===== config.mk =====
export PLATFORM = ihp-sg13g2
export DESIGN_NAME = qspi_arb
export DESIGN_NICKNAME = d
export VERILOG_FILES = /design/src/rtl/qspi_arb.sv
export SDC_FILE = /design/constraint.sdc
export NUM_CORES = 1
export LEC_CHECK = 0
export BUFFER_PORTS_ARGS = -buffer_cell sg13g2_buf_4
export CAP_MARGIN = 40
export CORE_MARGIN = 20
export CORE_UTILIZATION = 52
export DETAILED_ROUTE_END_ITERATION = 12
export PLACE_DENSITY = 0.93
export SLEW_MARGIN = 20
export SYNTH_ARGS = -nofsm -noshare
export SYNTH_HDL_FRONTEND = slang
export SYNTH_SLANG_ARGS = --single-unit

===== constraint.sdc =====
create_clock -name clk -period 2.86 [get_ports clk]
set_input_delay 0.572 -clock clk [delete_from_list [all_inputs] [get_ports clk]]
set_output_delay 0.572 -clock clk [all_outputs]
set_load 0.02 [all_outputs]

===== src/rtl/qspi_arb.sv =====
// Arbitrates the QSPI line engine between icache fill, dcache fill and dcache writeback.
// Request in IDLE -> q_req next cycle; requesters hold requests while busy, engine paces via q_ack/q_done.
module qspi_arb #(
   parameter  int PA          = 24,
   parameter  int LINE_LENGTH = 4,
   localparam int TW          = PA - $clog2(LINE_LENGTH)
) (
   input  logic          clk,
   input  logic          reset,
   input  logic          rom_enable,
   input  logic          i_pull,
   input  logic [TW-1:0] i_tag,
   input  logic          d_push,
   input  logic          d_pull,
   input  logic [TW-1:0] d_tag,
   output logic          q_req,
   input  logic          q_ack,
   input  logic          q_done,
   input  logic          q_rstrobe_d,
   input  logic          q_wstrobe,
   output logic          q_i_d,
   output logic          q_write,
   output logic [1:0]    q_mem,
   output logic [TW-1:0] q_paddr,
   output logic          wstrobe_i,
   output logic          wstrobe_d,
   output logic          rstrobe_d,
   output logic          i_done,
   output logic          d_done,
   output logic          busy
);

   typedef enum logic [1:0] {S_IDLE, S_ISSUE, S_XFER, S_DONE} state_t;
   typedef enum logic [1:0] {OWN_I, OWN_DR, OWN_DW} own_t;

   state_t        r_state;
   own_t          r_own;
   logic          r_rr;
   logic          r_lock;

   logic          w_any;
   own_t          w_pick;
   logic          w_write;
   logic [TW-1:0] w_tag;
   logic          w_xfer;

   // After a writeback the refill of the same line must go next, ahead of round-robin.
   always_comb begin
      w_any = i_pull | d_pull | d_push;
      if (d_push)
         w_pick = OWN_DW;
      else if (r_lock && d_pull)
         w_pick = OWN_DR;
      else if (i_pull && d_pull)
         w_pick = r_rr ? OWN_DR : OWN_I;
      else if (d_pull)
         w_pick = OWN_DR;
      else
         w_pick = OWN_I;
      w_write = (w_pick == OWN_DW);
      w_tag   = (w_pick == OWN_I) ? i_tag : d_tag;
   end

   assign w_xfer    = (r_state == S_XFER);
   assign wstrobe_i = q_wstrobe   && w_xfer && (r_own == OWN_I);
   assign wstrobe_d = q_wstrobe   && w_xfer && (r_own == OWN_DR);
   assign rstrobe_d = q_rstrobe_d && w_xfer && (r_own == OWN_DW);

   always_ff @(posedge clk or negedge reset) begin
      if (!reset) begin
         r_state <= S_IDLE;
         r_own   <= OWN_I;
         r_rr    <= 1'b0;
         r_lock  <= 1'b0;
         q_req   <= 1'b0;
         q_i_d   <= 1'b0;
         q_write <= 1'b0;
         q_mem   <= 2'd0;
         q_paddr <= '0;
         i_done  <= 1'b0;
         d_done  <= 1'b0;
         busy    <= 1'b0;
      end else begin
         case (r_state)
            S_IDLE: begin
               if (w_any) begin
                  r_own   <= w_pick;
                  q_paddr <= w_tag;
                  q_i_d   <= (w_pick == OWN_I);
                  q_write <= w_write;
                  // Writebacks never target the ROM overlay.
                  q_mem   <= (rom_enable && !w_write) ? 2'd1 : {w_tag[TW-1], 1'b0};
                  q_req   <= 1'b1;
                  busy    <= 1'b1;
                  r_state <= S_ISSUE;
               end
            end
            S_ISSUE: begin
               if (q_ack) begin
                  q_req   <= 1'b0;
                  r_state <= S_XFER;
               end
            end
            S_XFER: begin
               if (q_done) begin
                  i_done  <= (r_own == OWN_I);
                  d_done  <= (r_own != OWN_I);
                  r_state <= S_DONE;
               end
            end
            S_DONE: begin
               i_done  <= 1'b0;
               d_done  <= 1'b0;
               busy    <= 1'b0;
               r_state <= S_IDLE;
               case (r_own)
                  OWN_I:   r_rr <= 1'b1;
                  OWN_DR: begin
                     r_rr   <= 1'b0;
                     r_lock <= 1'b0;
                  end
                  OWN_DW:  r_lock <= 1'b1;
                  default: r_lock <= r_lock;
               endcase
            end
            default: r_state <= S_IDLE;
         endcase
      end
   end

endmodule


==> impl_metrics.env, run 1 <==
export IMPL_status="completed"
export IMPL_num_rows=20
export IMPL_utilization=0.7650
export IMPL_synthXorXnorAreaFrac=0
export IMPL_drv_slew=0
export IMPL_first_pass_iters=4
export IMPL_grt_max_degree=9
export IMPL_core_sq_um=5915
export IMPL_cts_root_buffer="buf_4"
export IMPL_ctsResizeCount=0
export IMPL_clock_latency_ps=220
export IMPL_largest_reg_flops=22
export IMPL_dp_cells=232
export IMPL_required_ps=2290
export IMPL_synth_distinct_cells=25
export IMPL_rsz0062_at_grt="no"
export IMPL_power_density_nw_per_um2=461.3
export IMPL_end_kind="output pin"
export IMPL_htree_levels=3
export IMPL_grt_pass1_vias=1419
export IMPL_top_register="q_paddr"
export IMPL_cap_violations=0
export IMPL_synth_nets=194
export IMPL_die_w_um=118.5
export IMPL_cts_made_buffers=9
export IMPL_max_freq_mhz=582.1
export IMPL_cp_arrival_ps=1150
export IMPL_min_delay_start="d_done$_DFFE_PN0P_"
export IMPL_post_route_period_util=0.6007
export IMPL_clk_pin_slew_worst_paths_ps=40
export IMPL_crit_path_start="r_state[1]$_DFFE_PN0P_"
export IMPL_dp_hpwl_um=5790
export IMPL_fin_skew_ps=2.750
export IMPL_netlist_instances=140
export IMPL_cts_sinks=35
export IMPL_drt_iter0_drc=37
export IMPL_synth_warnings=1
export IMPL_maxSlewHeadroom=0.8528
export IMPL_synth_seq_cells=35
export IMPL_synth_comb_area_leader="multiplexers"
export IMPL_reg2reg_from="r_lock$_DFFE_PN0P_"
export IMPL_die_h_um=118.5
export IMPL_hold_class="reg2reg"
export IMPL_setup_viol_count_final=0
export IMPL_final_hold_viol_count=0
export IMPL_die_area_sq_um=14040
export IMPL_critPathMaxFanout=7
export IMPL_cts_setup_buffers=0
export IMPL_leakage_nw=132.6
export IMPL_worstMarginPinSlew_ps=369.1
export IMPL_num_io_pins=87
export IMPL_reg_largest_list="q_paddr x22, q_mem x2, r_state x2"
export IMPL_fillers=230
export IMPL_layout_min_cycle_time_ps=1718
export IMPL_ir_drop_mv=4.012
export IMPL_grt_pass1_wl_um=10380
export IMPL_drc=0
export IMPL_yosysSeqAreaShare=0.5354
export IMPL_initial_utilization=0.5414
export IMPL_synthesis_area_sq_um=3202
export IMPL_port_buffers=86
export IMPL_area_delta_synth_final_pct=41.30
export IMPL_num_vias=1323
export IMPL_design_area_sq_um=4525
export IMPL_path_class="reg2out"
export IMPL_track_usage=0.07015
export IMPL_postRouteAntennaNets=0
export IMPL_finalWirelength_um=6872
export IMPL_synthMuxAreaShare=0.2623
export IMPL_wl_per_cell_um=27.93
export IMPL_synth_simple_area_share=0.09065
export IMPL_fanout_violations=0
export IMPL_synth_compound_area_frac=0.04531
export IMPL_tritoncts="built"
export IMPL_drive_gt1_frac=0.4146
export IMPL_antenna_found_initial=0
export IMPL_overflow=0
export IMPL_cts_buffer_depth=2
export IMPL_nets=297
export IMPL_via_per_inst=5.378
export IMPL_start_kind="register"
export IMPL_postCtsHoldBufs=0
export IMPL_antennaDiodeCount=0
export IMPL_syn_area_per_cell_sq_um=22.87
export IMPL_place_congestion=0.5891
export IMPL_fin_cells=246
export IMPL_finalSetupTns_ps=0
export IMPL_tap_cells=0
export IMPL_place_area_sq_um=4367
-- metrics by stage --
| stage | total power, mW | hold slack [ps] | worst slack, ps |
|---|---|---|---|
| 2_1_floorplan | 1.556 | 281.8 | 1434 |
| 5_1_grt | 2.191 | 312.4 | 1026 |
| 6_report | 2.087 | 296.5 | 1142 |
| 3_3_place_gp | 1.858 | 275.5 | 1114 |
| 4_1_cts | 2.112 | 295.4 | 1140 |
| 3_5_place_dp | 1.877 | 283.3 | 1081 |
-- cells by family after synthesis --
logic type,Yosys count
mux,46
flops,35
compound gates,15
buf+inv,13
simple gates,31
-- final timing paths --
| check | to | cells past startpoint | slack, ps |
|---|---|---|---|
| worst max-delay path | wstrobe_d | 5 | 1140 |
| worst min-delay path | d_done$_DFFE_PN0P_ | 2 | 300 |
| worst max register to register | q_paddr[9]$_DFFE_PN0P_ | 5 | 1570 |
| worst min register to register | d_done$_DFFE_PN0P_ | 2 | 300 |
| max in group asynchronous | q_paddr[18]$_DFFE_PN0P_ | 3 | 1780 |
| min in group asynchronous | i_done$_DFFE_PN0P_ | 1 | 570 |
-- layout make-up --
cell class,instances,area [sq um],share of cell area
inverter,5,27.22,0.006014
multi-input combinational,92,1276,0.2819
sequential,35,1715,0.3789
clock buffer,9,130.6,0.02887
timing repair buffer,100,1350,0.2983
clock inverter,5,27.22,0.006014
-- layout by cell type (no fill, tap or decap), types with 2 or more instances in the layout --
cell type,n
nor3_2,2
a21oi_1,3
nor3_1,3
buf_4,95
dfrbpq_1,35
o21ai_1,9
a21o_1,2
mux2_1,43
and2_1,2
buf_1,14
nand2_1,8
nor2_1,6
mux2_2,3
nand2b_1,3
inv_1,10
-- where the power goes --
group | internal (mW) | switching, mW | total [mW]
clock | 0.120 | 0.111 | 0.231
sequential | 0.980 | 0.0890 | 1.07
combinational | 0.448 | 0.339 | 0.787
total | 1.55 | 0.539 | 2.09
-- critical path: stages, from the launching register on --
cell and delay [ps]:
dfrbpq_1 210, buf_1 150, nor2b_1 210, nand2_1 100, nor3_1 110, buf_4 140
-- layer usage --
metal | track usage | routed length [um] | vias to the layer above
Metal3 | 0.1088 | 3019 | 8
Metal2 | 0.1812 | 3828 | 590
Metal5 | 0 | 0 | -
Metal4 | 0 | 25 | 0
Metal1 | - | - | 725
-- synthesized netlist by cell type --
master    count  share of area
nor2_1        6          0.014
or2_1         1         0.0028
and2_1        2         0.0057
buf_1         1         0.0023
nor2b_2       1         0.0040
nand2b_1      3         0.0085
nand3b_1      1         0.0040
a22oi_1       1         0.0034
nor3_2        2          0.010
nor3_1        3         0.0085
nand4_1       1         0.0034
mux2_1       43           0.24
a21oi_1       3         0.0085
buf_16        1          0.014
nor2b_1       1         0.0028
a21o_1        2         0.0079
nand2_1       8          0.018
and4_1        1         0.0045
inv_1         5         0.0085
or3_2         1         0.0045
buf_8         5          0.037
dfrbpq_1     35           0.54
mux2_2        3          0.019
buf_4         1         0.0045
o21ai_1       9          0.025
(Power assumes the default switching activity.)
==> run 2, diff against run 1 <==
--- a/config.mk
+++ b/config.mk
@@ -8,9 +8,9 @@
 export BUFFER_PORTS_ARGS = -buffer_cell sg13g2_buf_4
 export CAP_MARGIN = 40
 export CORE_MARGIN = 20
-export CORE_UTILIZATION = 52
+export CORE_UTILIZATION = 48
 export DETAILED_ROUTE_END_ITERATION = 12
-export PLACE_DENSITY = 0.93
+export PLACE_DENSITY = 0.87
 export SLEW_MARGIN = 20
 export SYNTH_ARGS = -nofsm -noshare
 export SYNTH_HDL_FRONTEND = slang
==> constraint.sdc (replaced) <==
create_clock -name clk -period 1.6 [get_ports clk]
set_input_delay 0.32 -clock clk [delete_from_list [all_inputs] [get_ports clk]]
set_output_delay 0.32 -clock clk [all_outputs]
set_load 0.02 [all_outputs]
==> impl_metrics.env, run 2 (synthesis results as in run 1) <==
export IMPL_seqPwrFrac=0.513
export IMPL_final_hold_viol_count=0
export IMPL_fillers=263
export IMPL_critPathMaxStageDelay_ps=230
export IMPL_top_register="q_paddr"
export IMPL_drt_iter0_drc=63
export IMPL_drc=0
export IMPL_crit_chain="nor2b_1 > nand2_1 > nor3_1 > buf_4"
export IMPL_final_common_cell="buf_4"
export IMPL_cts_setup_buffers=0
export IMPL_grt_max_degree=9
export IMPL_r2r_end="q_paddr[3]$_DFFE_PN0P_"
export IMPL_maxSlewHeadroom=0.8894
export IMPL_core_sq_um=6133
export IMPL_start_kind="register"
export IMPL_grt_pass1_wl_um=11460
export IMPL_die_h_um=121.7
export IMPL_setup_viol_count_final=0
export IMPL_hold_class="in2async"
export IMPL_finalSetupTns_ps=0
export IMPL_postRouteAntennaNets=0
export IMPL_cpLargestDelayFamily="simple AND/OR/NAND/NOR gates"
export IMPL_r2r_cells=5
export IMPL_largest_reg_flops=22
export IMPL_antenna_found_initial=0
export IMPL_die_area_sq_um=14810
export IMPL_layout_common_cells="96 x buf_4, 43 x mux2_1, 35 x dfrbpq_1"
export IMPL_reg2reg_from="r_lock$_DFFE_PN0P_"
export IMPL_crit_path_start="r_state[1]$_DFFE_PN0P_"
export IMPL_postCtsHoldBufs=0
export IMPL_place_congestion=0.6057
export IMPL_cts_made_buffers=9
export IMPL_dp_hpwl_um=6329
export IMPL_rsz0062_at_grt="no"
export IMPL_fin_ws_ps=211.7
export IMPL_via_per_inst=5.647
export IMPL_leakage_nw=140.0
export IMPL_nets=300
export IMPL_port_buffers=86
export IMPL_track_usage=0.07418
export IMPL_cp_arrival_ps=1070
export IMPL_ctsResizeCount=0
export IMPL_cp_slowest_cell="dfrbpq_1"
export IMPL_layout_min_cycle_time_ps=1388
export IMPL_area_delta_synth_final_pct=42.32
export IMPL_htree_levels=3
export IMPL_end_kind="output pin"
export IMPL_drive_gt1_frac=0.4217
export IMPL_worstMarginPinSlew_ps=277.4
export IMPL_p_int_mw=2.770
export IMPL_cts_root_buffer="buf_4"
export IMPL_reg2reg_setup_slack_ps=460
export IMPL_initial_utilization=0.5222
export IMPL_path_class="reg2out"
export IMPL_crit_buf_inv=1
export IMPL_ir_drop_mv=5.891
export IMPL_cp_depth=4
export IMPL_dpl_worst_slack_ps=215.2
export IMPL_grt_pass1_vias=1587
export IMPL_num_io_pins=87
export IMPL_cap_violations=0
export IMPL_drv_slew=0
export IMPL_finalWirelength_um=7511
export IMPL_power_frac_comb=0.375
export IMPL_tap_cells=0
export IMPL_clock_power_share=0.112
export IMPL_cts_sinks=35
export IMPL_p_switching_mw=1.001
export IMPL_num_vias=1406
export IMPL_num_rows=20
export IMPL_fin_skew_ps=4.540
export IMPL_antennaDiodeCount=0
export IMPL_clock_latency_ps=220
export IMPL_status="completed"
export IMPL_cts_buffer_depth=2
export IMPL_first_pass_iters=4
export IMPL_fanout_violations=0
export IMPL_max_freq_mhz=720.3
export IMPL_wl_per_cell_um=30.16
export IMPL_sw_frac_of_total=0.2655
export IMPL_overflow=0
export IMPL_reg_largest_list="q_paddr x22, q_mem x2, r_state x2"
export IMPL_post_route_period_util=0.8677
export IMPL_required_ps=1280
export IMPL_power_density_nw_per_um2=827.5
export IMPL_die_w_um=121.7
export IMPL_clk_pin_slew_worst_paths_ps=40
export IMPL_tritoncts="built"
export IMPL_critPathMaxFanout=5
==> run 2: cell count changes in the layout (fill, tap and decap cells not counted) <==
| cell | previous run | this run |
|---|---|---|
| buf_2 | 0 | 2 |
| buf_4 | 95 | 96 |
==> run 2: how the worst max path moves through the flow <==
stage / slack (ps) / endpoint
floorplan: 520 / q_paddr[10]$_DFFE_PN0P_
global placement: 230 / q_paddr[7]$_DFFE_PN0P_
detailed placement: 220 / q_paddr[4]$_DFFE_PN0P_
CTS: 220 / wstrobe_i
global route: 140 / wstrobe_i
finish: 210 / wstrobe_i
==> run 2: final cells by class <==
cell class,count,area (sq um),area share
Inverter,5,27.22,0.005971
Timing Repair Buffer,103,1383,0.3033
Clock buffer,9,130.6,0.02866
Sequential cell,35,1715,0.3762
Multi-Input combinational cell,92,1276,0.2799
Clock inverter,5,27.22,0.005971
==> run 2: per-stage QoR <==
stage / area [sq um] / cells / utilization / total power, mW / hold WS, ps
CTS: 4558 / 249 / 0.7432 / 3.802 / 282.5
finish: 4558 / 249 / 0.7432 / 3.771 / 287.9
global placement: 4400 / 235 / 0.7175 / 3.322 / 274.8
detailed placement: 4400 / 235 / 0.7175 / 3.368 / 278.6
floorplan: 3202 / 140 / - / 2.782 / 281.8
global route: 4558 / 249 / 0.7432 / 3.946 / 271.8
==> run 2: power by group through the flow <==
stage | clock network, mW | registers [mW] | logic [mW]
floorplan | 0 | 2.10 | 0.685
global placement | 0 | 1.92 | 1.40
detailed placement | 0 | 1.95 | 1.42
CTS | 0.432 | 1.94 | 1.44
global route | 0.463 | 1.96 | 1.52
finish | 0.423 | 1.93 | 1.42
==> run 2: layer usage <==
layer	up-vias	track usage	wire length, um
Metal5	-	0	0
Metal4	0	0	89
Metal1	737	-	-
Metal2	644	0.1893	4167
Metal3	25	0.1162	3254
==> run 3, diff against run 2 <==
--- a/config.mk
+++ b/config.mk
@@ -11,6 +11,7 @@
 export CORE_UTILIZATION = 48
 export DETAILED_ROUTE_END_ITERATION = 12
 export PLACE_DENSITY = 0.87
+export REMOVE_ABC_BUFFERS = 1
 export SLEW_MARGIN = 20
 export SYNTH_ARGS = -nofsm -noshare
 export SYNTH_HDL_FRONTEND = slang
==> impl_metrics.env, run 3 (synthesis results as in run 1) <==
export IMPL_drt_iter0_drc=73
export IMPL_design_area_sq_um=4529
export IMPL_overflow=0
export IMPL_fin_skew_ps=4.257
export IMPL_start_kind="register"
export IMPL_core_sq_um=6133
export IMPL_cts_sinks=35
export IMPL_final_hold_viol_count=0
export IMPL_grt_max_degree=9
export IMPL_ctsResizeCount=0
export IMPL_route_metal3_wl_um=3442
export IMPL_power_mw=3.746
export IMPL_drc=0
export IMPL_setup_viol_count_final=0
export IMPL_tritoncts="built"
export IMPL_die_area_sq_um=14810
export IMPL_crit_chain="nor2b_1 > nand2_1 > nor3_1 > buf_4"
export IMPL_maxSlewHeadroom=0.8911
export IMPL_ir_drop_mv=4.038
export IMPL_cpLargestDelayFamily="simple AND/OR/NAND/NOR gates"
export IMPL_critPathMaxFanout=6
export IMPL_layout_common_cells="95 x buf_4, 43 x mux2_1, 35 x dfrbpq_1"
export IMPL_drive_gt1_frac=0.4228
export IMPL_clock_latency_ps=220
export IMPL_num_rows=20
export IMPL_cts_setup_buffers=0
export IMPL_reg_largest_list="q_paddr x22, q_mem x2, r_state x2"
export IMPL_crit_buf_inv=1
export IMPL_clk_pin_slew_worst_paths_ps=40
export IMPL_htree_levels=3
export IMPL_cap_violations=0
export IMPL_r2r_end="q_paddr[8]$_DFFE_PN0P_"
export IMPL_top_register="q_paddr"
export IMPL_cp_arrival_ps=1040
export IMPL_leakage_nw=143.8
export IMPL_postRouteAntennaNets=0
export IMPL_initial_utilization=0.5222
export IMPL_via_per_inst=5.516
export IMPL_num_vias=1357
export IMPL_area_delta_synth_final_pct=41.42
export IMPL_critPathMaxStageDelay_ps=240
export IMPL_wl_metal2_um=3784
export IMPL_finalWirelength_um=7300
export IMPL_required_ps=1280
export IMPL_dp_hpwl_um=6204
export IMPL_power_density_nw_per_um2=827.3
export IMPL_grt_pass1_wl_um=11090
export IMPL_post_route_period_util=0.8475
export IMPL_cts_root_buffer="buf_4"
export IMPL_fanout_violations=0
export IMPL_r2r_cells=4
export IMPL_rsz0062_at_grt="no"
export IMPL_max_freq_mhz=737.5
export IMPL_final_common_cell="buf_4"
export IMPL_port_buffers=86
export IMPL_wl_metal4_um=73
export IMPL_die_w_um=121.7
export IMPL_place_congestion=0.6194
export IMPL_nets=297
export IMPL_num_io_pins=87
export IMPL_fillers=254
export IMPL_status="completed"
export IMPL_postCtsHoldBufs=0
export IMPL_cts_buffer_depth=2
export IMPL_drv_slew=0
export IMPL_cp_slowest_cell="dfrbpq_1"
export IMPL_antenna_found_initial=0
export IMPL_grt_pass1_vias=1540
export IMPL_cts_made_buffers=9
export IMPL_die_h_um=121.7
export IMPL_antennaDiodeCount=0
export IMPL_largest_reg_flops=22
export IMPL_track_usage=0.07128
export IMPL_path_class="reg2out"
export IMPL_reg2reg_from="r_state[0]$_DFFE_PN0P_"
export IMPL_tap_cells=0
export IMPL_worstMarginPinSlew_ps=273.1
export IMPL_layout_min_cycle_time_ps=1356
export IMPL_hold_class="in2async"
export IMPL_wl_per_cell_um=29.67
export IMPL_end_kind="output pin"
export IMPL_place_area_sq_um=4371
export IMPL_reg2reg_setup_slack_ps=410
export IMPL_first_pass_iters=4
==> run 3: report_power, final <==
group	total, mW	switching, mW	internal, mW
clock network	0.415	0.200	0.215
logic	1.41	0.612	0.801
registers	1.92	0.168	1.75
total	3.75	0.979	2.77
==> run 3: worst max-delay path by stage <==
| stage | start | to | slack, ps | cells past startpoint |
|---|---|---|---|---|
| after CTS | r_state[1]$_DFFE_PN0P_ | wstrobe_d | 240 | 4 |
| after global routing | r_state[1]$_DFFE_PN0P_ | wstrobe_d | 140 | 4 |
| after floorplan | i_pull | q_paddr[10]$_DFFE_PN0P_ | -80 | 4 |
| after global placement | i_pull | q_paddr[3]$_DFFE_PN0P_ | 290 | 7 |
| final | r_state[1]$_DFFE_PN0P_ | wstrobe_d | 240 | 4 |
| after detailed placement | i_pull | q_paddr[3]$_DFFE_PN0P_ | 240 | 7 |
==> run 3: stage by stage <==
stage | cells | util | setup TNS, ps | setup slack, ps | hold slack [ps]
floorplan | 132 | - | -1352 | -77.81 | 281.8
global placement | 232 | 0.7127 | 0 | 293.0 | 282.4
detailed placement | 232 | 0.7127 | 0 | 241.4 | 290.2
CTS | 246 | 0.7385 | 0 | 241.9 | 285.5
global route | 246 | 0.7385 | 0 | 136.7 | 276.6
finish | 246 | 0.7385 | 0 | 244.0 | 295.5
==> run 3: final cells by class <==
type / instances / area, sq um / area share
clock buffers: 9 / 130.6 / 0.02885
clock inverters: 5 / 27.22 / 0.006010
inverters: 5 / 27.22 / 0.006010
multi-input cells: 92 / 1276 / 0.2817
flip-flops and latches: 35 / 1715 / 0.3786
repair buffers: 100 / 1354 / 0.2989
==> run 3: layer usage <==
layer | up-vias | global-route usage | part of all wire
Metal5 | - | 0 | 0
Metal4 | 0 | 0 | 0.010
Metal3 | 20 | 0.1175 | 0.47
Metal2 | 611 | 0.1743 | 0.52
Metal1 | 726 | - | -
